[config.mk]
export PLATFORM = ihp-sg13g2
export DESIGN_NAME = mux_4_arb
export DESIGN_NICKNAME = d
export VERILOG_FILES = /design/src/rtl/mux_4_arb.sv
export SDC_FILE = /design/constraint.sdc
export NUM_CORES = 1
export LEC_CHECK = 0
export BUFFER_PORTS_ARGS = -buffer_cell sg13g2_buf_2
export CAP_MARGIN = 20
export CORE_AREA = 18 18 81 84
export CTS_CLUSTER_SIZE = 7
export DETAILED_ROUTE_END_ITERATION = 8
export DIE_AREA = 0 0 99 102
export PLACE_DENSITY = 0.7
export SLEW_MARGIN = 20
export SYNTH_ARGS = -nofsm -noshare
export SYNTH_HDL_FRONTEND = slang
export SYNTH_SLANG_ARGS = --single-unit
export TNS_END_PERCENT = 10
[constraint.sdc]
create_clock -name clk -period 1.5 [get_ports clk]
set_clock_uncertainty 0.15 [all_clocks]
set_input_delay 0.075 -clock clk [delete_from_list [all_inputs] [get_ports clk]]
set_output_delay 0.075 -clock clk [all_outputs]
set_load 0.02 [all_outputs]
[src/rtl/mux_4_arb.sv]
// mux_4_arb: two one-entry channel buffers arbitrated onto a registered 4-bit 2:1 mux (a, b, en).
// Latency: a word offered in cycle n is shown with out_valid in cycle n+2; streams one word per cycle.
// Backpressure: out_ready=0 freezes SEND_x; x_ready = !x_full. Define MUX4_FIXED_PRIO_EN for A-wins ties.
module mux_4_arb (
  input  logic       clk,
  input  logic       rst_n,
  input  logic [3:0] a_in,
  input  logic       a_valid,
  output logic       a_ready,
  input  logic [3:0] b_in,
  input  logic       b_valid,
  output logic       b_ready,
  output logic [3:0] a,
  output logic [3:0] b,
  output logic       en,
  output logic       out_valid,
  input  logic       out_ready
);

  typedef enum logic [1:0] {
    IDLE   = 2'd0,
    SEND_A = 2'd1,
    SEND_B = 2'd2
  } state_t;

  state_t     state;
  state_t     state_nxt;
  logic [3:0] a_buf;
  logic [3:0] b_buf;
  logic       a_full;
  logic       b_full;
  logic       a_take;
  logic       b_take;
  logic       grant_a;
  logic       grant_b;
  logic       eval;

  assign a_ready   = !a_full;
  assign b_ready   = !b_full;
  assign a_take    = a_valid && a_ready;
  assign b_take    = b_valid && b_ready;
  assign out_valid = (state != IDLE);

`ifndef MUX4_FIXED_PRIO_EN
  // 1 when B won the most recent grant, so the next tie goes to A.
  logic last_grant_b;

  always_ff @(posedge clk or negedge rst_n) begin
    if (!rst_n) begin
      last_grant_b <= 1'b1;
    end else if (grant_a) begin
      last_grant_b <= 1'b0;
    end else if (grant_b) begin
      last_grant_b <= 1'b1;
    end
  end
`endif

  // Grant decisions only look at the registered full flags.
  always_comb begin
    grant_a   = 1'b0;
    grant_b   = 1'b0;
    state_nxt = state;
    eval      = (state == IDLE) || out_ready;
    if (eval) begin
      if (a_full && b_full) begin
`ifdef MUX4_FIXED_PRIO_EN
        grant_a = 1'b1;
`else
        grant_a = last_grant_b;
        grant_b = !last_grant_b;
`endif
      end else begin
        grant_a = a_full;
        grant_b = b_full;
      end
      if (grant_a) begin
        state_nxt = SEND_A;
      end else if (grant_b) begin
        state_nxt = SEND_B;
      end else begin
        state_nxt = IDLE;
      end
    end
  end

  always_ff @(posedge clk or negedge rst_n) begin
    if (!rst_n) begin
      state <= IDLE;
    end else begin
      state <= state_nxt;
    end
  end

  // A buffer can only be loaded while empty and only granted while full.
  always_ff @(posedge clk or negedge rst_n) begin
    if (!rst_n) begin
      a_buf  <= 4'h0;
      a_full <= 1'b0;
      b_buf  <= 4'h0;
      b_full <= 1'b0;
    end else begin
      if (a_take) begin
        a_buf  <= a_in;
        a_full <= 1'b1;
      end else if (grant_a) begin
        a_full <= 1'b0;
      end
      if (b_take) begin
        b_buf  <= b_in;
        b_full <= 1'b1;
      end else if (grant_b) begin
        b_full <= 1'b0;
      end
    end
  end

  always_ff @(posedge clk or negedge rst_n) begin
    if (!rst_n) begin
      a  <= 4'h0;
      b  <= 4'h0;
      en <= 1'b0;
    end else if (grant_a) begin
      a  <= a_buf;
      en <= 1'b0;
    end else if (grant_b) begin
      b  <= b_buf;
      en <= 1'b1;
    end
  end

endmodule

[ihp-sg13g2_excerpts/config.mk]
# Some lines of ihp-sg13g2/config.mk
# A value set with ?= is a default, which the design's own settings replace.
export DONT_USE_CELLS += \
sg13g2_lgcp_1 \
sg13g2_sighold \
sg13g2_slgcp_1 \
sg13g2_dfrbp_2
export IO_PLACER_V ?= Metal2
export IO_PLACER_H ?= Metal3
export CORE_MARGIN ?= 17.5
export PLACE_DENSITY ?= 0.65
export MIN_ROUTING_LAYER    ?= Metal2
export MAX_ROUTING_LAYER    ?= Metal5
[ihp-sg13g2_excerpts/tech.lef]
# Some lines of ihp-sg13g2/lef/sg13g2_tech.lef
LAYER Metal2
  TYPE ROUTING ;
  DIRECTION VERTICAL ;
  PITCH 0.48 ;
  WIDTH 0.20 ;
END Metal2
LAYER Metal3
  TYPE ROUTING ;
  DIRECTION HORIZONTAL ;
  PITCH 0.42 ;
  WIDTH 0.20 ;
END Metal3
LAYER Metal4
  TYPE ROUTING ;
  DIRECTION VERTICAL ;
  PITCH 0.48 ;
  WIDTH 0.20 ;
END Metal4
LAYER Metal5
  TYPE ROUTING ;
  DIRECTION HORIZONTAL ;
  PITCH 0.42 ;
  WIDTH 0.20 ;
END Metal5
# Some lines of ihp-sg13g2/lef/sg13g2_stdcell.lef
SITE CoreSite
  CLASS CORE ;
  SIZE 0.48 BY 3.78 ;
END CoreSite
[ihp-sg13g2_excerpts/setRC.tcl]
# Some lines of ihp-sg13g2/setRC.tcl
# Resistance in kohm and capacitance in pF, per um of wire. Final timing uses extracted values instead.
set_layer_rc -layer Metal2 -resistance 2.53519E-03 -capacitance 1.69121E-04
set_layer_rc -layer Metal3 -resistance 1.54329E-03 -capacitance 1.82832E-04
set_layer_rc -layer Metal4 -resistance 6.31424E-04 -capacitance 1.66454E-04
set_layer_rc -layer Metal5 -resistance 6.84051E-04 -capacitance 8.57431E-05
set_wire_rc -signal -resistance 2.07259E-03 -capacitance 1.73072E-04
set_wire_rc -clock -resistance 2.48603E-03 -capacitance 1.44812E-04
[ihp-sg13g2_excerpts/cells.lib]
/* An excerpt, not the whole library; the values are those that the flow read. Cells: for some kinds
   of gate, the type with the most instances after synthesis of the first run. Some cells of the
   worst setup path after synthesis of the first run are included. Delay tables are given for some
   arcs of that path. Where several tables fit an arc's edges, the slowest sets its delay; tables
   that set no delay on this path are left out. Everything else is left out. */
/* ihp-sg13g2/lib/sg13g2_stdcell_typ_1p20V_25C.lib */
library (sg13g2_stdcell_typ_1p20V_25C) {
  delay_model : table_lookup;
  capacitive_load_unit (1,pf);
  leakage_power_unit : "1pW";
  time_unit : "1ns";
  voltage_unit : "1V";
  input_threshold_pct_fall : 50;
  input_threshold_pct_rise : 50;
  nom_temperature : 25;
  nom_voltage : 1.2;
  output_threshold_pct_fall : 50;
  output_threshold_pct_rise : 50;
  slew_lower_threshold_pct_fall : 20;
  slew_lower_threshold_pct_rise : 20;
  slew_upper_threshold_pct_fall : 80;
  slew_upper_threshold_pct_rise : 80;
  operating_conditions (sg13g2_stdcell_typ_1p20V_25C) {
    process : 1;
    temperature : 25;
    voltage : 1.2;
  }
  lu_table_template (TIMING_DELAY_7x7ds1) {
    variable_1 : input_net_transition;
    variable_2 : total_output_net_capacitance;
  }
  cell (sg13g2_a21oi_1) {
    area : 9.072;
    cell_leakage_power : 114.477;
    pin (Y) {
      direction : "output";
      function : "!((A1*A2)+B1)";
    }
    pin (A1) {
      direction : "input";
      capacitance : 0.00301392;
    }
    pin (A2) {
      direction : "input";
      capacitance : 0.00304949;
    }
    pin (B1) {
      direction : "input";
      capacitance : 0.00287829;
    }
  }
  cell (sg13g2_buf_8) {
    area : 23.5872;
    pin (X) {
      direction : "output";
      function : "A";
      timing () {
        related_pin : "A";
        timing_sense : positive_unate;
        timing_type : combinational;
        cell_rise (TIMING_DELAY_7x7ds1) {
          index_1 ("0.0186, 0.0966, 0.174, 0.3294, 0.6408, 1.263, 2.5074");
          index_2 ("0.001, 0.1872, 0.312, 0.5184, 0.864, 1.44, 2.4");
          values ( \
            "0.0558704, 0.128711, 0.172578, 0.244419, 0.365035, 0.565099, 0.898737", \
            "0.0936785, 0.167695, 0.211413, 0.283443, 0.403843, 0.604508, 0.938082", \
            "0.118276, 0.194256, 0.23788, 0.309986, 0.430223, 0.630608, 0.964049", \
            "0.153844, 0.234287, 0.277558, 0.348997, 0.468887, 0.668695, 1.00243", \
            "0.202884, 0.292883, 0.335451, 0.406911, 0.526009, 0.725633, 1.05896", \
            "0.269509, 0.377137, 0.419155, 0.489546, 0.608051, 0.806617, 1.13888", \
            "0.359444, 0.487487, 0.536873, 0.606497, 0.725066, 0.923544, 1.25452" \
          );
        }
      }
    }
    pin (A) {
      direction : "input";
      capacitance : 0.00856578;
    }
  }
  cell (sg13g2_dfrbpq_1) {
    area : 48.9888;
    cell_leakage_power : 510.516;
    pin (Q) {
      direction : "output";
      function : "IQ";
    }
    pin (CLK) {
      direction : "input";
      capacitance : 0.00276968;
    }
    pin (D) {
      direction : "input";
      capacitance : 0.00141962;
    }
    pin (RESET_B) {
      direction : "input";
      capacitance : 0.00508666;
    }
    ff (IQ,IQN) {
      clear : "RESET_B'";
      clocked_on : "CLK";
      next_state : "D";
    }
  }
  cell (sg13g2_inv_1) {
    area : 5.4432;
    cell_leakage_power : 63.0032;
    pin (Y) {
      direction : "output";
      function : "!(A)";
    }
    pin (A) {
      direction : "input";
      capacitance : 0.00286745;
    }
  }
  cell (sg13g2_mux2_1) {
    area : 18.144;
    cell_leakage_power : 246.339;
    pin (X) {
      direction : "output";
      function : "(!S*A0)+(S*A1)";
      timing () {
        related_pin : "S";
        timing_sense : negative_unate;
        timing_type : combinational;
        when : "(A0 * !A1)";
        cell_fall (TIMING_DELAY_7x7ds1) {
          index_1 ("0.0186, 0.0966, 0.174, 0.3294, 0.6408, 1.263, 2.5074");
          index_2 ("0.001, 0.0234, 0.039, 0.0648, 0.108, 0.18, 0.3");
          values ( \
            "0.138607, 0.204684, 0.240811, 0.299048, 0.395457, 0.555442, 0.821987", \
            "0.171992, 0.237997, 0.274246, 0.332492, 0.428918, 0.58914, 0.855724", \
            "0.193266, 0.259153, 0.295551, 0.353757, 0.450214, 0.610351, 0.876965", \
            "0.223782, 0.289763, 0.326061, 0.384371, 0.480781, 0.640974, 0.90745", \
            "0.268417, 0.334422, 0.370815, 0.429111, 0.525507, 0.685743, 0.952196", \
            "0.330238, 0.396961, 0.433315, 0.491585, 0.588106, 0.748273, 1.01484", \
            "0.412935, 0.481315, 0.517845, 0.576458, 0.672935, 0.833431, 1.0999" \
          );
        }
      }
    }
    pin (A0) {
      direction : "input";
      capacitance : 0.00278055;
    }
    pin (A1) {
      direction : "input";
      capacitance : 0.00288461;
    }
    pin (S) {
      direction : "input";
      capacitance : 0.00505031;
    }
  }
  cell (sg13g2_nand2b_1) {
    area : 9.072;
    cell_leakage_power : 128.618;
    pin (Y) {
      direction : "output";
      function : "!(!A_N*B)";
    }
    pin (A_N) {
      direction : "input";
      capacitance : 0.00224218;
    }
    pin (B) {
      direction : "input";
      capacitance : 0.00302537;
    }
  }
}
# ---- Yosys cells after proc, flatten, opt, wreduce, memory -nomap -nowiden
# Cells that the tools add are included.
dict set report classes {
  n_mux 14
  reduce_logical 13
  n_bitwise 1
}
# cell n
set op_table {}
lappend op_table {{$mux 1} 12}
lappend op_table {{$reduce_bool 2->1} 4}
lappend op_table {{$mux 2} 2}
lappend op_table {{$logic_and 1x1->1} 3}
lappend op_table {{$logic_not 1->1} 3}
lappend op_table {{$logic_not 2->1} 1}
lappend op_table {{$reduce_and 2->1} 1}
lappend op_table {{$logic_or 1x1->1} 1}
lappend op_table {{$not 1->1} 1}
dict set report word_totals {
  inputBits 13
  output_inout_bits 12
  wordCells 37
  register_bits 22
}

# ---- Longest topological paths before layout
# Gate-level depths: netlist of the first run.
dict set report depth {
  ltp_word 6
  ltp_mapped 5
}

# ---- Worst setup path after synthesis of the first run
# Ideal clock, no wire load.
dict set report synth_timing {
  path_type {flip-flop to flip-flop}
  from {register state[0]}
  to {register a[0]}
  path_buffers 1
  stages_incl_launch_ff 6
  path_slack_ns 0.544
  arrival_ns 0.684
  synth_period_minus_slack_ns 0.956
  path_cell_list {dfrbpq_1 -> or2_2 -> nand2b_2 -> and2_1 -> buf_8 -> mux2_1}
}
dict set report synth_between {
  elab_chain_len 3
}
# item line_no
set synth_lines {}
lappend synth_lines {{from (decl)} 26} ;# state_t state;
lappend synth_lines {{from (signal assigned)} 91} ;# state <= state_nxt;
lappend synth_lines {{$logic_not 2->1} 64} ;# eval = (state == IDLE) || out_ready;
lappend synth_lines {{$logic_or 1x1->1} 64}
lappend synth_lines {{$mux 1} 65} ;# if (eval) begin
lappend synth_lines {{to (signal assigned)} 124} ;# a <= a_buf;
lappend synth_lines {{to (decl)} 13} ;# output logic [3:0] a,
# No other way between the ends.
# A chain may end at the register's enable or synchronous reset.

# ---- Worst setup path in the final report of the first run
dict set report layout_timing {
  from {input out_ready}
  to {register b[0]}
}
dict set report layout_between {
  elab_chain_len 4
}
# item line_no
set layout_lines {}
lappend layout_lines {{from (decl)} 17} ;# input logic out_ready
lappend layout_lines {{$logic_or 1x1->1 *} 64}
lappend layout_lines {{$mux 1} 65}
lappend layout_lines {{$not 1->1 (no line)} -}
lappend layout_lines {{$reduce_and 2->1 (no line) *} -}
lappend layout_lines {{to (signal assigned)} 127} ;# b <= b_buf;
lappend layout_lines {{to (decl)} 14} ;# output logic [3:0] b,
# Every way passes the cells marked *; elsewhere a longest branch is shown, timed or not.

# ---- The excerpt's cells in the synthesized netlist of the first run
# lib_cell n total_area_um2
set synth_cells_by_type {}
lappend synth_cells_by_type {dfrbpq_1 22 1077.8}
lappend synth_cells_by_type {mux2_1 16 290.3}
lappend synth_cells_by_type {inv_1 6 32.7}
lappend synth_cells_by_type {a21oi_1 3 27.2}
lappend synth_cells_by_type {nand2b_1 3 27.2}
lappend synth_cells_by_type {buf_8 1 23.6}
lappend synth_cells_by_type {{other types (9)} 11 110.7}
lappend synth_cells_by_type {total 62 1589.4}

# ---- Worst setup path after synthesis of the first run, arc by arc
# Ideal clock, no wire load.
dict set report synth_launch {
  path_type {flip-flop to flip-flop}
  launch_clk_at_ns 0.0000
}
# lib_cell pins edges input_transition_ns fanout output_load_pF cell_delay_ns
set synth_path_arcs {}
lappend synth_path_arcs {dfrbpq_1 {CLK to Q} {rise to fall} 0.0000 2 0.0054 0.1560}
lappend synth_path_arcs {or2_2 {A to X} {fall to fall} 0.0270 2 0.0255 0.1659}
lappend synth_path_arcs {nand2b_2 {B to Y} {fall to rise} 0.0665 2 0.0057 0.0398}
lappend synth_path_arcs {and2_1 {A to X} {rise to rise} 0.0310 1 0.0087 0.0952}
lappend synth_path_arcs {buf_8 {A to X} {rise to rise} 0.0492 8 0.0312 0.0826}
lappend synth_path_arcs {mux2_1 {S to X} {rise to fall} 0.0303 1 0.0014 0.1449}
dict set report synth_capture {
  arrival_ns 0.6844
  t_required_ns 1.2279
  path_slack_ns 0.5435
}

==> impl_results.html, run 1 <==
<table>
<tr><th>Metric</th><th>Value</th></tr>
<tr><th colspan="2">CTS</th></tr>
<tr><td>Clock slew at the register clock pins of the worst setup and hold paths</td><td>around 70 ps</td></tr>
<tr><td>Clock latency at the later pin of the worst-skew pair</td><td>about 190 ps</td></tr>
<tr><td>Root buf cell</td><td>buf_2</td></tr>
<tr><td>Number of post-CTS setup repair buffers</td><td>0</td></tr>
<tr><td>CTS Buffer Depth</td><td>2</td></tr>
<tr><td>TritonCTS clock tree</td><td>done</td></tr>
<tr><td>Post-cts repair resize count</td><td>0</td></tr>
<tr><td>Htree depth</td><td>2</td></tr>
<tr><td>Number of buffers created by CTS</td><td>5</td></tr>
<tr><td>Sink count of the clock tree</td><td>22</td></tr>
<tr><th colspan="2">Yosys</th></tr>
<tr><td>Average size of a mapped cell</td><td>about 26 µm²</td></tr>
<tr><td>Share of synthesized cell area in and, or, nand and nor gates</td><td>around 6.4%</td></tr>
<tr><td>Xor and xnor fraction of the mapped netlist area</td><td>0%</td></tr>
<tr><td>Syn_nets</td><td>75</td></tr>
<tr><td>Number of instances in the synthesized netlist</td><td>between 60 and 70</td></tr>
<tr><td>Count of different cell masters after synthesis</td><td>15</td></tr>
<tr><td>Number of warnings printed during yosys synthesis</td><td>1</td></tr>
<tr><td>Total standard cell area after synthesis</td><td>between 1500 and 2000 µm²</td></tr>
<tr><td>Main combinational cell family by area after synthesis</td><td>multiplexers</td></tr>
<tr><td>Share of the yosys chip area belonging to registers</td><td>between 60% and 70%</td></tr>
<tr><td>Number of synthesized register bits</td><td>22</td></tr>
<tr><td>Portion of netlist area occupied by mux cells</td><td>between 10% and 20%</td></tr>
<tr><td>Share of the synthesized area in compound gates (AO/OA/AOI/OAI)</td><td>3.08%</td></tr>
<tr><th colspan="2">Detailed routing</th></tr>
<tr><td>Number of nets still failing antenna checks after routing</td><td>0</td></tr>
<tr><td>Overall routed net length</td><td>between 2000 and 3000 µm</td></tr>
<tr><td># DRC</td><td>0</td></tr>
<tr><td>Routed vias</td><td>between 500 and 600</td></tr>
<tr><td>Via-per-instance ratio</td><td>between 5 and 6</td></tr>
<tr><td>Routed length per placed instance</td><td>about 25 µm</td></tr>
<tr><td>Iteration-0 DRC count of the detailed router</td><td>29</td></tr>
<tr><td>Number of detailed-route iterations in the first pass</td><td>3</td></tr>
<tr><th colspan="2">STA</th></tr>
<tr><td>Slew at the pin closest to its max-slew limit</td><td>about 350 ps</td></tr>
<tr><td>Pins over their fanout limit</td><td>0</td></tr>
<tr><td>Setup TNS</td><td>0 ps</td></tr>
<tr><td>Share of the clock period used by the worst path after layout</td><td>78.3%</td></tr>
<tr><td>Fmax</td><td>between 800 and 900 MHz</td></tr>
<tr><td>Setup repair after global routing missed its margin</td><td>false</td></tr>
<tr><td>Max-slew violation count</td><td>0</td></tr>
<tr><td>Number of hold violations in the final report</td><td>0</td></tr>
<tr><td>Final worst-path setup slack</td><td>between 300 and 400 ps</td></tr>
<tr><td>Max transition margin</td><td>a little under nine tenths</td></tr>
<tr><td>Number of setup violations in the final report</td><td>0</td></tr>
<tr><td>Minimum clock period after layout</td><td>approximately 1200 ps</td></tr>
<tr><th colspan="2">Critical path</th></tr>
<tr><td>CP max stage cell</td><td>dlygate4sd3_1</td></tr>
<tr><td>Start of the worst register-to-register path</td><td>state[0]</td></tr>
<tr><td>Length in cells of the worst reg-to-reg path</td><td>4</td></tr>
<tr><td>Worst Path Buf+Inv</td><td>2</td></tr>
<tr><td>Max incr delay on CP</td><td>340 ps</td></tr>
<tr><td>FF-to-FF End</td><td>b[0]</td></tr>
<tr><td>Startpoint class of the critical path</td><td>input pin</td></tr>
<tr><td>Maximum net fanout on the critical path</td><td>8</td></tr>
<tr><td>Cells along the critical path</td><td>dlygate4sd3_1 &gt; buf_2 &gt; nand2b_2 &gt; nand3_1 &gt; mux2_1</td></tr>
<tr><td>Type of the setup path with the least slack</td><td>in2reg</td></tr>
<tr><td>Worst setup slack for register-to-register paths</td><td>350 ps</td></tr>
<tr><td>Nature of the critical path endpoint</td><td>register</td></tr>
<tr><td>Signal arrival time at the worst endpoint</td><td>approximately 1100 ps</td></tr>
<tr><td>Crit path required time</td><td>1420 ps</td></tr>
<tr><td>Dominant delay contributor by cell family on the critical path</td><td>buffers and inverters</td></tr>
<tr><th colspan="2">Min path</th></tr>
<tr><td>Worst hold path startpoint</td><td>en</td></tr>
<tr><td>Class of the tightest hold or removal check</td><td>reg2reg</td></tr>
<tr><td>Hold Path Stages</td><td>2</td></tr>
<tr><td>Hold worst-path end</td><td>en</td></tr>
<tr><th colspan="2">Power and ir drop</th></tr>
<tr><td>Net Sw Frac</td><td>23.5%</td></tr>
<tr><td>Share of total power in sequential cells</td><td>roughly three fifths</td></tr>
<tr><td>Internal power</td><td>about 1.6 mW</td></tr>
<tr><td>Combinational cell fraction of total power</td><td>29.5%</td></tr>
<tr><td>Total power divided by cell area</td><td>around 1000 nW/µm²</td></tr>
<tr><td>Clk network pwr share</td><td>under 10%</td></tr>
<tr><td>Switching power summed over all nets</td><td>just under 0.5 mW</td></tr>
<tr><td>Max rail drop VDD</td><td>~6.3 mV</td></tr>
<tr><td>Leakage power</td><td>around 140 nW</td></tr>
<tr><th colspan="2">Outcome</th></tr>
<tr><td>Result of the run</td><td>finished, final reports clean</td></tr>
<tr><th colspan="2">Die</th></tr>
<tr><td>Vertical extent of the die</td><td>about 100 µm</td></tr>
<tr><td>Die area</td><td>just over 10000 µm²</td></tr>
<tr><td>Number of primary I/O pins</td><td>25</td></tr>
<tr><td>Effective utilization at floorplan</td><td>about two fifths</td></tr>
<tr><td>Core outline area</td><td>between 4000 and 5000 µm²</td></tr>
<tr><td>Horiz. Die Dim</td><td>about 100 µm</td></tr>
<tr><td>Number of tap cells inserted</td><td>0</td></tr>
<tr><td>Number of placement rows</td><td>17</td></tr>
<tr><th colspan="2">Global route</th></tr>
<tr><td>Total track usage</td><td>between 4 and 5%</td></tr>
<tr><td>Number of global-route vias before repair</td><td>between 600 and 700</td></tr>
<tr><td>Initial antenna violation count</td><td>0</td></tr>
<tr><td>Wire length of the first global-routing pass</td><td>between 4000 and 5000 µm</td></tr>
<tr><td>Aggregate global routing overflow</td><td>0</td></tr>
<tr><td>Pin count of the biggest net entering global routing</td><td>9</td></tr>
<tr><th colspan="2">Final layout</th></tr>
<tr><td>Fraction of layout cells with a size suffix above 1</td><td>29.5%</td></tr>
<tr><td>Layout overhead on the synthesized area</td><td>28.1%</td></tr>
<tr><td># diodes</td><td>0</td></tr>
<tr><td>Final Instance Area</td><td>about 2000 µm²</td></tr>
<tr><td>Final core utilization</td><td>50.8%</td></tr>
<tr><td>Count of nets after finishing</td><td>118</td></tr>
<tr><th colspan="2">Placement</th></tr>
<tr><td>Post-Place Cell Area</td><td>1780 µm²</td></tr>
<tr><td>Estimated wirelength of the detail-placed design</td><td>1900 µm</td></tr>
<tr><td>Weighted congestion at the end of routability-driven global placement</td><td>around 0.51</td></tr>
<tr><td>Setup Slack @ Placement</td><td>351 ps</td></tr>
<tr><td>IO Port Bufs</td><td>24</td></tr>
<tr><th colspan="2">Run</th></tr>
<tr><td># Max-Cap Violations</td><td>0</td></tr>
</table>
cell usage after synthesis:
master / n / area [µm²]
mux2_1: 16 / 290
a21o_1: 1 / 12.7
buf_4: 1 / 14.5
o21ai_1: 1 / 9.07
or2_2: 1 / 10.9
and2_1: 2 / 18.1
nand2b_1: 3 / 27.2
buf_8: 1 / 23.6
inv_1: 6 / 32.7
dfrbpq_1: 22 / 1080
nor2_1: 1 / 7.26
nand2_1: 2 / 14.5
a21oi_1: 3 / 27.2
nand2b_2: 1 / 14.5
nand3_1: 1 / 9.07
per-stage QoR:
step | hold slack (ps) | total power [mW] | cells
floorplan | -1.18 | 1.75 | 62
global placement | 89.9 | 1.91 | 86
detailed placement | 90.4 | 1.93 | 86
CTS | 163 | 2.14 | 105
global route | 185 | 2.24 | 105
finish | 156 | 2.11 | 105
power by group through the flow:
stage	registers, mW	clock network [mW]	logic, mW
global route	1.32	0.221	0.698
detailed placement	1.32	0	0.611
floorplan	1.36	0	0.396
CTS	1.30	0.197	0.639
finish	1.30	0.192	0.622
global placement	1.31	0	0.597
final cells by class:
class	count	area, µm²
Fill cell	226	1970
Clock inverter	2	10.9
Sequential cell	22	1080
Clock buffer	5	45.4
Multi-Input combinational cell	32	441
Inverter	6	32.7
Timing Repair Buffer	38	428
timing repair:
| item | 4_1_cts | 5_1_grt |
|---|---|---|
| endpoints found under the hold margin | 18 | 0 |
| setup endpoints to repair | 0 | 0 |
| hold buffers | 12 | 0 |
cells by family after synthesis:
group	count (synthesis)
flops	22
mux	16
simple gates	11
compound gates	5
buf+inv	8
per-layer routing:
layer | GRT usage (%) | routed length [µm] | up-vias
Metal5 | 0 | 0 | -
Metal4 | 0 | 26 | 0
Metal3 | 6.50 | 1190 | 7
Metal2 | 10.2 | 1410 | 249
Metal1 | - | - | 308
flip-flops by register name, indices dropped and copies added (netlist names):
signal and count:
a 4, a_buf 4, b 4, b_buf 4, state 2, a_full 1, b_full 1, en 1
last_grant_b 1
worst max path at each step:
stage                   start  cells past startpoint  slack (ps)   end
floorplan            state[0]                      5         540  a[0]
global placement     state[0]                      4         410  b[2]
detailed placement   state[0]                      4         350  b[0]
CTS                 out_ready                      5         310  b[0]
global route         state[0]                      4         230  b[1]
finish              out_ready                      5         330  b[0]
layout by cell type, fill, tap and decap left out, drive strengths merged:
master / n
buf: 31
dfrbpq: 22
mux2: 16
dlygate4sd3: 12
inv: 8
nand2b: 4
a21oi: 3
and2: 2
nand2: 2
or2: 1
nand3: 1
nor2: 1
a21o: 1
o21ai: 1
worst min-delay path: stages, from the launching register on:
cell,delay [ps]
dfrbpq_1,200
inv_1,30
a21oi_1,50
Note: power is estimated with default switching activity, not from simulation.
==> run 2, diff against run 1 <==
- ABC_AREA: unset -> 1
- PLACE_DENSITY: 0.7 -> 0.75
- clock period: 1.5 -> 1 ns (I/O delays scaled with it)
==> run 2 against run 1 <==
Power grew 50%; flip-flop and latch count did not move; die area unchanged; critical endpoint is now en; register-to-register slack got worse by 270 ps; via count rose by 18%; design area increased by 5.3%; setup slack worse by 280 ps; highest routed layer unchanged; critical path type unchanged; utilization grew 2.7 points; non-clock buffer count is the same; final cell count rose by 23%.
==> impl_results.html, run 2 <==
<table>
<tr><th>Metric</th><th>Value</th></tr>
<tr><th colspan="2">Outcome</th></tr>
<tr><td>Result of the run</td><td>finished, final reports clean</td></tr>
<tr><th colspan="2">STA</th></tr>
<tr><td>Setup TNS</td><td>0 ps (unchanged)</td></tr>
<tr><td>Max transition margin</td><td>93.8% (+7.7 points)</td></tr>
<tr><td>Number of setup violations in the final report</td><td>0 (unchanged)</td></tr>
<tr><td>Number of hold violations in the final report</td><td>0 (unchanged)</td></tr>
<tr><td>Setup repair after global routing missed its margin</td><td>false</td></tr>
<tr><td>Minimum clock period after layout</td><td>954 ps</td></tr>
<tr><td>Fmax</td><td>between 1000 and 1500 MHz</td></tr>
<tr><td>Max-slew violation count</td><td>0 (unchanged)</td></tr>
<tr><td>Slew at the pin closest to its max-slew limit</td><td>155 ps (-194 ps)</td></tr>
<tr><td>Pins over their fanout limit</td><td>0 (unchanged)</td></tr>
<tr><td>Share of the clock period used by the worst path after layout</td><td>between 90% and 100%</td></tr>
<tr><th colspan="2">Yosys</th></tr>
<tr><td>Total standard cell area after synthesis</td><td>1660 µm² (+4.2%)</td></tr>
<tr><td>Number of instances in the synthesized netlist</td><td>84 (+35%)</td></tr>
<tr><td>Number of warnings printed during yosys synthesis</td><td>1 (unchanged)</td></tr>
<tr><td>Average size of a mapped cell</td><td>19.7 µm² (-23%)</td></tr>
<tr><td>Cell type with the highest aggregate area in the netlist</td><td>dfrbpq_1</td></tr>
<tr><td>Share of the yosys chip area belonging to registers</td><td>65.1% (-2.7 points)</td></tr>
<tr><td>Syn_nets</td><td>97 (+29%)</td></tr>
<tr><td>Leading cell type by number of instances after synthesis</td><td>nand2_1</td></tr>
<tr><td>Top cell type's share of synthesized area</td><td>65.1% (-2.7 points)</td></tr>
<tr><td>Count of different cell masters after synthesis</td><td>14 (-1)</td></tr>
<tr><td>Primary flip-flop cell chosen by synthesis mapping</td><td>dfrbpq_1</td></tr>
<tr><td>Dominant cells by area after synthesis</td><td>dfrbpq_1 (65%), nand2_1 (11%), mux2_1 (8.8%), inv_1 (2.6%), nand2_2 (2.6%)</td></tr>
<tr><td>Top cell types by occurrence after synthesis</td><td>nand2_1 (25), dfrbpq_1 (22), inv_1 (8), mux2_1 (8)</td></tr>
<tr><td>Number of synthesized register bits</td><td>22 (unchanged)</td></tr>
<tr><th colspan="2">CTS</th></tr>
<tr><td>CTS Buffer Depth</td><td>2 (unchanged)</td></tr>
<tr><td>Root buf cell</td><td>buf_2</td></tr>
<tr><td>Clock latency at the later pin of the worst-skew pair</td><td>200 ps (about the same)</td></tr>
<tr><td>Clock slew at the register clock pins of the worst setup and hold paths</td><td>60 ps (about the same)</td></tr>
<tr><td>TritonCTS clock tree</td><td>done</td></tr>
<tr><td>Htree depth</td><td>2 (unchanged)</td></tr>
<tr><td>Number of buffers created by CTS</td><td>5 (unchanged)</td></tr>
<tr><td>Sink count of the clock tree</td><td>22 (unchanged)</td></tr>
<tr><th colspan="2">Die</th></tr>
<tr><td>Number of primary I/O pins</td><td>25 (unchanged)</td></tr>
<tr><td>Number of tap cells inserted</td><td>0 (unchanged)</td></tr>
<tr><td>Core outline area</td><td>4010 µm² (unchanged)</td></tr>
<tr><td>Number of placement rows</td><td>17 (unchanged)</td></tr>
<tr><td>Effective utilization at floorplan</td><td>41.3% (+1.7 points)</td></tr>
<tr><td>Vertical extent of the die</td><td>102 µm (unchanged)</td></tr>
<tr><td>Die area</td><td>10100 µm² (unchanged)</td></tr>
<tr><td>Horiz. Die Dim</td><td>99 µm (unchanged)</td></tr>
<tr><th colspan="2">Detailed routing</th></tr>
<tr><td>Number of detailed-route iterations in the first pass</td><td>4 (+1)</td></tr>
<tr><td>Overall routed net length</td><td>2760 µm (+5.0%)</td></tr>
<tr><td>Wire length on Metal4</td><td>18 µm (-31%)</td></tr>
<tr><td>Routed length on Metal3</td><td>1000 µm (-16%)</td></tr>
<tr><td>Routed vias</td><td>665 (+18%)</td></tr>
<tr><td>Length of routed wiring on Metal2</td><td>1740 µm (+23%)</td></tr>
<tr><td>DR top layer</td><td>Metal4</td></tr>
<tr><td>Number of nets still failing antenna checks after routing</td><td>0 (unchanged)</td></tr>
<tr><td>Via-per-instance ratio</td><td>5.16 (-4.0%)</td></tr>
<tr><td>Iteration-0 DRC count of the detailed router</td><td>38 (+31%)</td></tr>
<tr><td># DRC</td><td>0 (unchanged)</td></tr>
<tr><td>Routed length per placed instance</td><td>21.4 µm (-15%)</td></tr>
<tr><th colspan="2">Global route</th></tr>
<tr><td>Initial antenna violation count</td><td>0 (unchanged)</td></tr>
<tr><td>Number of global-route vias before repair</td><td>681 (+5.7%)</td></tr>
<tr><td>Pin count of the biggest net entering global routing</td><td>9 (unchanged)</td></tr>
<tr><td>Aggregate global routing overflow</td><td>0 (unchanged)</td></tr>
<tr><td>Total track usage</td><td>4.10% (+0.021 points)</td></tr>
<tr><td>Wire length of the first global-routing pass</td><td>4340 µm (+1.0%)</td></tr>
<tr><th colspan="2">Final layout</th></tr>
<tr><td>Fraction of layout cells with a size suffix above 1</td><td>31.0% (+1.5 points)</td></tr>
<tr><td>Final Instance Area</td><td>2140 µm² (+5.3%)</td></tr>
<tr><td>Layout overhead on the synthesized area</td><td>29.5%</td></tr>
<tr><td>Area used by sequential logic in the layout</td><td>1080 µm² (unchanged)</td></tr>
<tr><td>Final core utilization</td><td>53.5% (+2.7 points)</td></tr>
<tr><td>Most common cell after layout, fill and taps aside</td><td>buf_2</td></tr>
<tr><td>Filler Cells Inserted</td><td>227 (+0.44%)</td></tr>
<tr><td>Multi-input combinational cell area</td><td>517 µm² (+17%)</td></tr>
<tr><td># diodes</td><td>0 (unchanged)</td></tr>
<tr><td>Count of nets after finishing</td><td>142 (+20%)</td></tr>
<tr><td>Commonest cells after routing, fill and taps aside</td><td>buf_2 (31), nand2_1 (25), dfrbpq_1 (22)</td></tr>
<tr><th colspan="2">Power and ir drop</th></tr>
<tr><td>Leakage power</td><td>129 nW (-5.2%)</td></tr>
<tr><td>Total power divided by cell area</td><td>1480 nW/µm² (+43%)</td></tr>
<tr><td>Max rail drop VDD</td><td>6.49 mV (+2.3%)</td></tr>
<tr><td>Pwr Total</td><td>3.17 mW (+50%)</td></tr>
<tr><th colspan="2">Critical path</th></tr>
<tr><td>Dominant cell type by count on the critical path</td><td>nand2_2</td></tr>
<tr><td>Cells along the critical path</td><td>dlygate4sd3_1 &gt; buf_2 &gt; inv_1 &gt; nand2_2 &gt; nand2_2 &gt; nor2b_1</td></tr>
<tr><td>Signal arrival time at the worst endpoint</td><td>880 ps (-220 ps)</td></tr>
<tr><td>Nature of the critical path endpoint</td><td>register</td></tr>
<tr><td>Length in cells of the worst reg-to-reg path</td><td>6 (+2)</td></tr>
<tr><td>Startpoint class of the critical path</td><td>input pin</td></tr>
<tr><td>Crit path required time</td><td>920 ps (-500 ps)</td></tr>
<tr><td>Max incr delay on CP</td><td>360 ps (+20 ps)</td></tr>
<tr><td>FF-to-FF End</td><td>en</td></tr>
<tr><td>CP max stage cell</td><td>dlygate4sd3_1</td></tr>
<tr><td>Maximum net fanout on the critical path</td><td>7 (-1)</td></tr>
<tr><td>Start of the worst register-to-register path</td><td>last_grant_b</td></tr>
<tr><td>Worst setup slack for register-to-register paths</td><td>80 ps (-270 ps)</td></tr>
<tr><td>Type of the setup path with the least slack</td><td>in2reg</td></tr>
<tr><th colspan="2">Run</th></tr>
<tr><td># Max-Cap Violations</td><td>0 (unchanged)</td></tr>
<tr><th colspan="2">Placement</th></tr>
<tr><td>Post-Place Cell Area</td><td>1890 µm² (+6.1%)</td></tr>
<tr><td>IO Port Bufs</td><td>24 (unchanged)</td></tr>
<tr><td>Weighted congestion at the end of routability-driven global placement</td><td>0.455 (-10%)</td></tr>
<tr><td>Estimated wirelength of the detail-placed design</td><td>2080 µm (+9.6%)</td></tr>
<tr><th colspan="2">Min path</th></tr>
<tr><td>Hold Path Stages</td><td>2 (unchanged)</td></tr>
<tr><td>Class of the tightest hold or removal check</td><td>reg2reg</td></tr>
<tr><td>Worst hold path startpoint</td><td>a[3]</td></tr>
<tr><td>Hold worst-path end</td><td>a[3]</td></tr>
</table>
[run 2: cell count changes after synthesis, moves of 2 or more]
cell      before  now
and2_1         2    0
inv_1          6    8
mux2_1        16    8
nand2_1        2   25
nand2_2        0    4
nand2b_1       3    0
nand3_1        1    4
nor2_2         0    2
nor2b_1        0    3
[run 2: worst max-delay path: cells and delay by family]
| family | cells | cell delay, ps |
|---|---|---|
| and+or+nand+nor | 3 | 320 |
| buffers and inverters | 3 | 500 |
[run 2: worst max-delay path by stage]
stage,from,to,slack (ps),cells past startpoint
floorplan,b_full,b[0],160,5
global route,out_ready,b[1],4,7
global placement,last_grant_b,en,130,6
finish,out_ready,en,50,6
detailed placement,last_grant_b,en,100,6
CTS,out_ready,en,50,6
[run 2: final cells by class]
cell class,count,area share [%]
inverters,10,2.88
repair buffers,38,20.1
clock inverters,2,0.508
clock buffers,5,2.12
multi-input cells,52,24.1
flip-flops and latches,22,50.3
[run 2: where the power goes]
part           switching (mW)  internal, mW  total, mW
combinational           0.520         0.426      0.946
sequential              0.156          1.79       1.95
clock                   0.175         0.106      0.281
total                   0.851          2.32       3.17
[run 2: timing repair]
item | CTS | global route
endpoints found under the setup margin | 0 | 1
hold buffers | 12 | 0
resized for setup | 0 | 0
setup buffers | 0 | 0
hold endpoints to repair | 18 | 0
[run 2: cell families (layout without fill, tap and decap cells)]
group,after synthesis,count (layout),synth area share [%]
flops,22,22,65.1
buf+inv,10,55,3.72
simple gates,38,38,18.7
compound gates,6,6,3.72
mux,8,8,8.76
[run 2: through the flow]
stage / hold slack (ps) / setup WS [ps] / std cells
CTS: 147 / 45.8 / 129
finish: 143 / 46.0 / 129
global route: 156 / 4.27 / 129
detailed placement: 56.9 / 104 / 110
global placement: 59.7 / 127 / 110
floorplan: -26.2 / 155 / 84
[run 2: metal layers]
| metal | vias up | GRT usage, % |
|---|---|---|
| Metal1 | 372 | - |
| Metal5 | - | 0 |
| Metal2 | 285 | 11.9 |
| Metal3 | 8 | 5.20 |
| Metal4 | 0 | 0 |
==> run 3, diff against run 2 <==
- CORE_AREA: 18 18 81 84 -> unset
- CORE_UTILIZATION: unset -> 30
- DIE_AREA: 0 0 99 102 -> unset
- PLACE_DENSITY: 0.75 -> 0.57
==> run 3 against run 2 <==
Flip-flop and latch count did not move; final cell count rose by 0.78%; sequential power barely moved; setup slack got worse by 8.0 ps; critical path depth did not move; utilization fell by 12 points; hold slack got worse by 3.5 ps; clock power rose by 35%.
==> impl_results.html, run 3 (same netlist as run 2, synthesis figures left out) <==
<table>
<tr><th>Metric</th><th>Value</th></tr>
<tr><th colspan="2">Outcome</th></tr>
<tr><td>Result of the run</td><td>finished, final reports clean</td></tr>
<tr><th colspan="2">Run</th></tr>
<tr><td># Max-Cap Violations</td><td>0 (unchanged)</td></tr>
<tr><th colspan="2">Final layout</th></tr>
<tr><td>Layout overhead on the synthesized area</td><td>31.4%</td></tr>
<tr><td>Final Instance Area</td><td>2180 µm² (+1.5%)</td></tr>
<tr><td>Filler Cells Inserted</td><td>343 (+51%)</td></tr>
<tr><td>Area used by sequential logic in the layout</td><td>1080 µm² (unchanged)</td></tr>
<tr><td>Fraction of layout cells with a size suffix above 1</td><td>30.0% (-1.0 points)</td></tr>
<tr><td>Non-filler instance count after layout</td><td>130 (+0.78%)</td></tr>
<tr><td># diodes</td><td>0 (unchanged)</td></tr>
<tr><td>Multi-input combinational cell area</td><td>517 µm² (unchanged)</td></tr>
<tr><td>Final core utilization</td><td>41.0% (-12 points)</td></tr>
<tr><td>Commonest cells after routing, fill and taps aside</td><td>nand2_1 (25), buf_2 (25), dfrbpq_1 (22)</td></tr>
<tr><td>Count of nets after finishing</td><td>143 (+0.70%)</td></tr>
<tr><th colspan="2">Global route</th></tr>
<tr><td>Metal3 GRT Util</td><td>5.23% (+0.026 points)</td></tr>
<tr><td>Initial antenna violation count</td><td>0 (unchanged)</td></tr>
<tr><td>Total track usage</td><td>3.45% (-0.65 points)</td></tr>
<tr><td>Most heavily used metal layer in global routing</td><td>Metal2</td></tr>
<tr><td>Number of global-route vias before repair</td><td>710 (+4.3%)</td></tr>
<tr><td>Wire length of the first global-routing pass</td><td>4390 µm (+1.2%)</td></tr>
<tr><td>Metal2 Track Usage GR</td><td>9.08% (-2.8 points)</td></tr>
<tr><td>Pin count of the biggest net entering global routing</td><td>8 (-1)</td></tr>
<tr><td>Aggregate global routing overflow</td><td>0 (unchanged)</td></tr>
<tr><td>Metal4 usage</td><td>0% (unchanged)</td></tr>
<tr><th colspan="2">Die</th></tr>
<tr><td>Number of placement rows</td><td>19 (+2)</td></tr>
<tr><td>Die area</td><td>11900 µm² (+18%)</td></tr>
<tr><td>Number of primary I/O pins</td><td>25 (unchanged)</td></tr>
<tr><td>Horiz. Die Dim</td><td>109 µm (+10%)</td></tr>
<tr><td>Effective utilization at floorplan</td><td>31.2% (-10 points)</td></tr>
<tr><td>Vertical extent of the die</td><td>109 µm (+7.2%)</td></tr>
<tr><td>Core outline area</td><td>5310 µm² (+32%)</td></tr>
<tr><td>Number of tap cells inserted</td><td>0 (unchanged)</td></tr>
<tr><th colspan="2">Power and ir drop</th></tr>
<tr><td>Leakage power</td><td>206 nW (+59%)</td></tr>
<tr><td>Max rail drop VDD</td><td>8.21 mV (+27%)</td></tr>
<tr><td>Pwr Total</td><td>3.28 mW (+3.2%)</td></tr>
<tr><td>Total power divided by cell area</td><td>1500 nW/µm² (+1.7%)</td></tr>
<tr><th colspan="2">Critical path</th></tr>
<tr><td>Start of the worst register-to-register path</td><td>a_full</td></tr>
<tr><td>Beginning of the critical path</td><td>out_ready</td></tr>
<tr><td>Length in cells of the worst reg-to-reg path</td><td>5 (-1)</td></tr>
<tr><td>Startpoint class of the critical path</td><td>input pin</td></tr>
<tr><td>Nature of the critical path endpoint</td><td>register</td></tr>
<tr><td>Signal arrival time at the worst endpoint</td><td>880 ps (about the same)</td></tr>
<tr><td>FF-to-FF End</td><td>a[2]</td></tr>
<tr><td>Type of the setup path with the least slack</td><td>in2reg</td></tr>
<tr><td>Worst setup slack for register-to-register paths</td><td>70 ps (about the same)</td></tr>
<tr><td>Crit path required time</td><td>920 ps (about the same)</td></tr>
<tr><td>Maximum net fanout on the critical path</td><td>7 (unchanged)</td></tr>
<tr><th colspan="2">CTS</th></tr>
<tr><td>Clock slew at the register clock pins of the worst setup and hold paths</td><td>40 ps (-20 ps)</td></tr>
<tr><td>Number of post-CTS setup repair buffers</td><td>0 (unchanged)</td></tr>
<tr><td>Htree depth</td><td>2 (unchanged)</td></tr>
<tr><td>Clock latency at the later pin of the worst-skew pair</td><td>190 ps (about the same)</td></tr>
<tr><td>Number of buffers created by CTS</td><td>5 (unchanged)</td></tr>
<tr><td>TritonCTS clock tree</td><td>done</td></tr>
<tr><td>CTS Buffer Depth</td><td>2 (unchanged)</td></tr>
<tr><td>Root buf cell</td><td>buf_4</td></tr>
<tr><td>Sink count of the clock tree</td><td>22 (unchanged)</td></tr>
<tr><th colspan="2">Detailed routing</th></tr>
<tr><td>Number of detailed-route iterations in the first pass</td><td>3 (-1)</td></tr>
<tr><td>Iteration-0 DRC count of the detailed router</td><td>16 (-58%)</td></tr>
<tr><td>Via-per-instance ratio</td><td>5.02 (-2.7%)</td></tr>
<tr><td># DRC</td><td>0 (unchanged)</td></tr>
<tr><td>Routed length per placed instance</td><td>21.2 µm (-1.1%)</td></tr>
<tr><td>Overall routed net length</td><td>2750 µm (-0.29%)</td></tr>
<tr><td>Number of nets still failing antenna checks after routing</td><td>0 (unchanged)</td></tr>
<tr><td>Routed vias</td><td>652 (-2.0%)</td></tr>
<tr><th colspan="2">Placement</th></tr>
<tr><td>Number of cells after detailed placement</td><td>111 (+0.91%)</td></tr>
<tr><td>Weighted congestion at the end of routability-driven global placement</td><td>0.467 (+2.7%)</td></tr>
<tr><td>IO Port Bufs</td><td>24 (unchanged)</td></tr>
<tr><td>Setup Slack @ Placement</td><td>89.0 ps (-15.1 ps)</td></tr>
<tr><td>Estimated wirelength of the detail-placed design</td><td>2160 µm (+3.6%)</td></tr>
<tr><td>Post-Place Cell Area</td><td>1900 µm² (+0.29%)</td></tr>
<tr><th colspan="2">STA</th></tr>
<tr><td>Slew at the pin closest to its max-slew limit</td><td>160 ps (+5.13 ps)</td></tr>
<tr><td>Fmax</td><td>1040 MHz (-0.83%)</td></tr>
<tr><td>Minimum clock period after layout</td><td>962 ps (+8.00 ps)</td></tr>
<tr><td>Final worst-path setup slack</td><td>38.0 ps (-8.00 ps)</td></tr>
<tr><td>Max-slew violation count</td><td>0 (unchanged)</td></tr>
<tr><td>Number of hold violations in the final report</td><td>0 (unchanged)</td></tr>
<tr><td>Hold WS</td><td>139 ps (-3.51 ps)</td></tr>
<tr><td>Pins over their fanout limit</td><td>0 (unchanged)</td></tr>
<tr><td>Max transition margin</td><td>93.6% (-0.20 points)</td></tr>
<tr><td>Share of the clock period used by the worst path after layout</td><td>96.2% (+0.80 points)</td></tr>
<tr><td>Setup TNS</td><td>0 ps (unchanged)</td></tr>
<tr><td>Setup repair after global routing missed its margin</td><td>false</td></tr>
<tr><td>Number of setup violations in the final report</td><td>0 (unchanged)</td></tr>
<tr><th colspan="2">Min path</th></tr>
<tr><td>Worst hold path startpoint</td><td>a[1]</td></tr>
<tr><td>Hold worst-path end</td><td>a[1]</td></tr>
<tr><td>Class of the tightest hold or removal check</td><td>reg2reg</td></tr>
<tr><td>Hold Path Stages</td><td>2 (unchanged)</td></tr>
</table>
-- run 3: timing repair --
item / in CTS / in global routing
hold endpoints to repair: 16 / 0
resized for setup: 0 / 0
setup endpoints to repair: 0 / 2
hold buffers: 12 / 0
-- run 3: final cells by class --
cell class                 instances  area share (%)
multi-input combinational         52            23.8
clock inverter                     2           0.500
inverter                          10            2.83
timing repair buffer              39            20.1
clock buffer                       5            3.33
sequential                        22            49.5
-- run 3: how the worst max path moves through the flow --
stage                       to  slack [ps]  cells after the start
final                       en          40                      6
after global routing        en        0.06                      6
after CTS                   en          40                      6
after detailed placement  a[1]          90                      5
after global placement    a[3]         100                      5
after floorplan           b[0]         160                      5
-- run 3: power by group --
group | total, mW | switching [mW] | internal [mW]
Sequential | 1.95 | 0.154 | 1.80
Combinational | 0.945 | 0.519 | 0.426
Clock | 0.379 | 0.189 | 0.190
-- run 3: per-layer routing --
layer,wire length [µm],up-vias
Metal4,0,0
Metal1,-,377
Metal3,1150,0
Metal2,1600,275
Metal5,0,-
-- run 3: worst max-delay path, stage by stage --
cell,delay [ps]
dlygate4sd3_1,360
buf_2,90
inv_1,50
nand2_2,120
nand2_2,110
nor2b_1,110
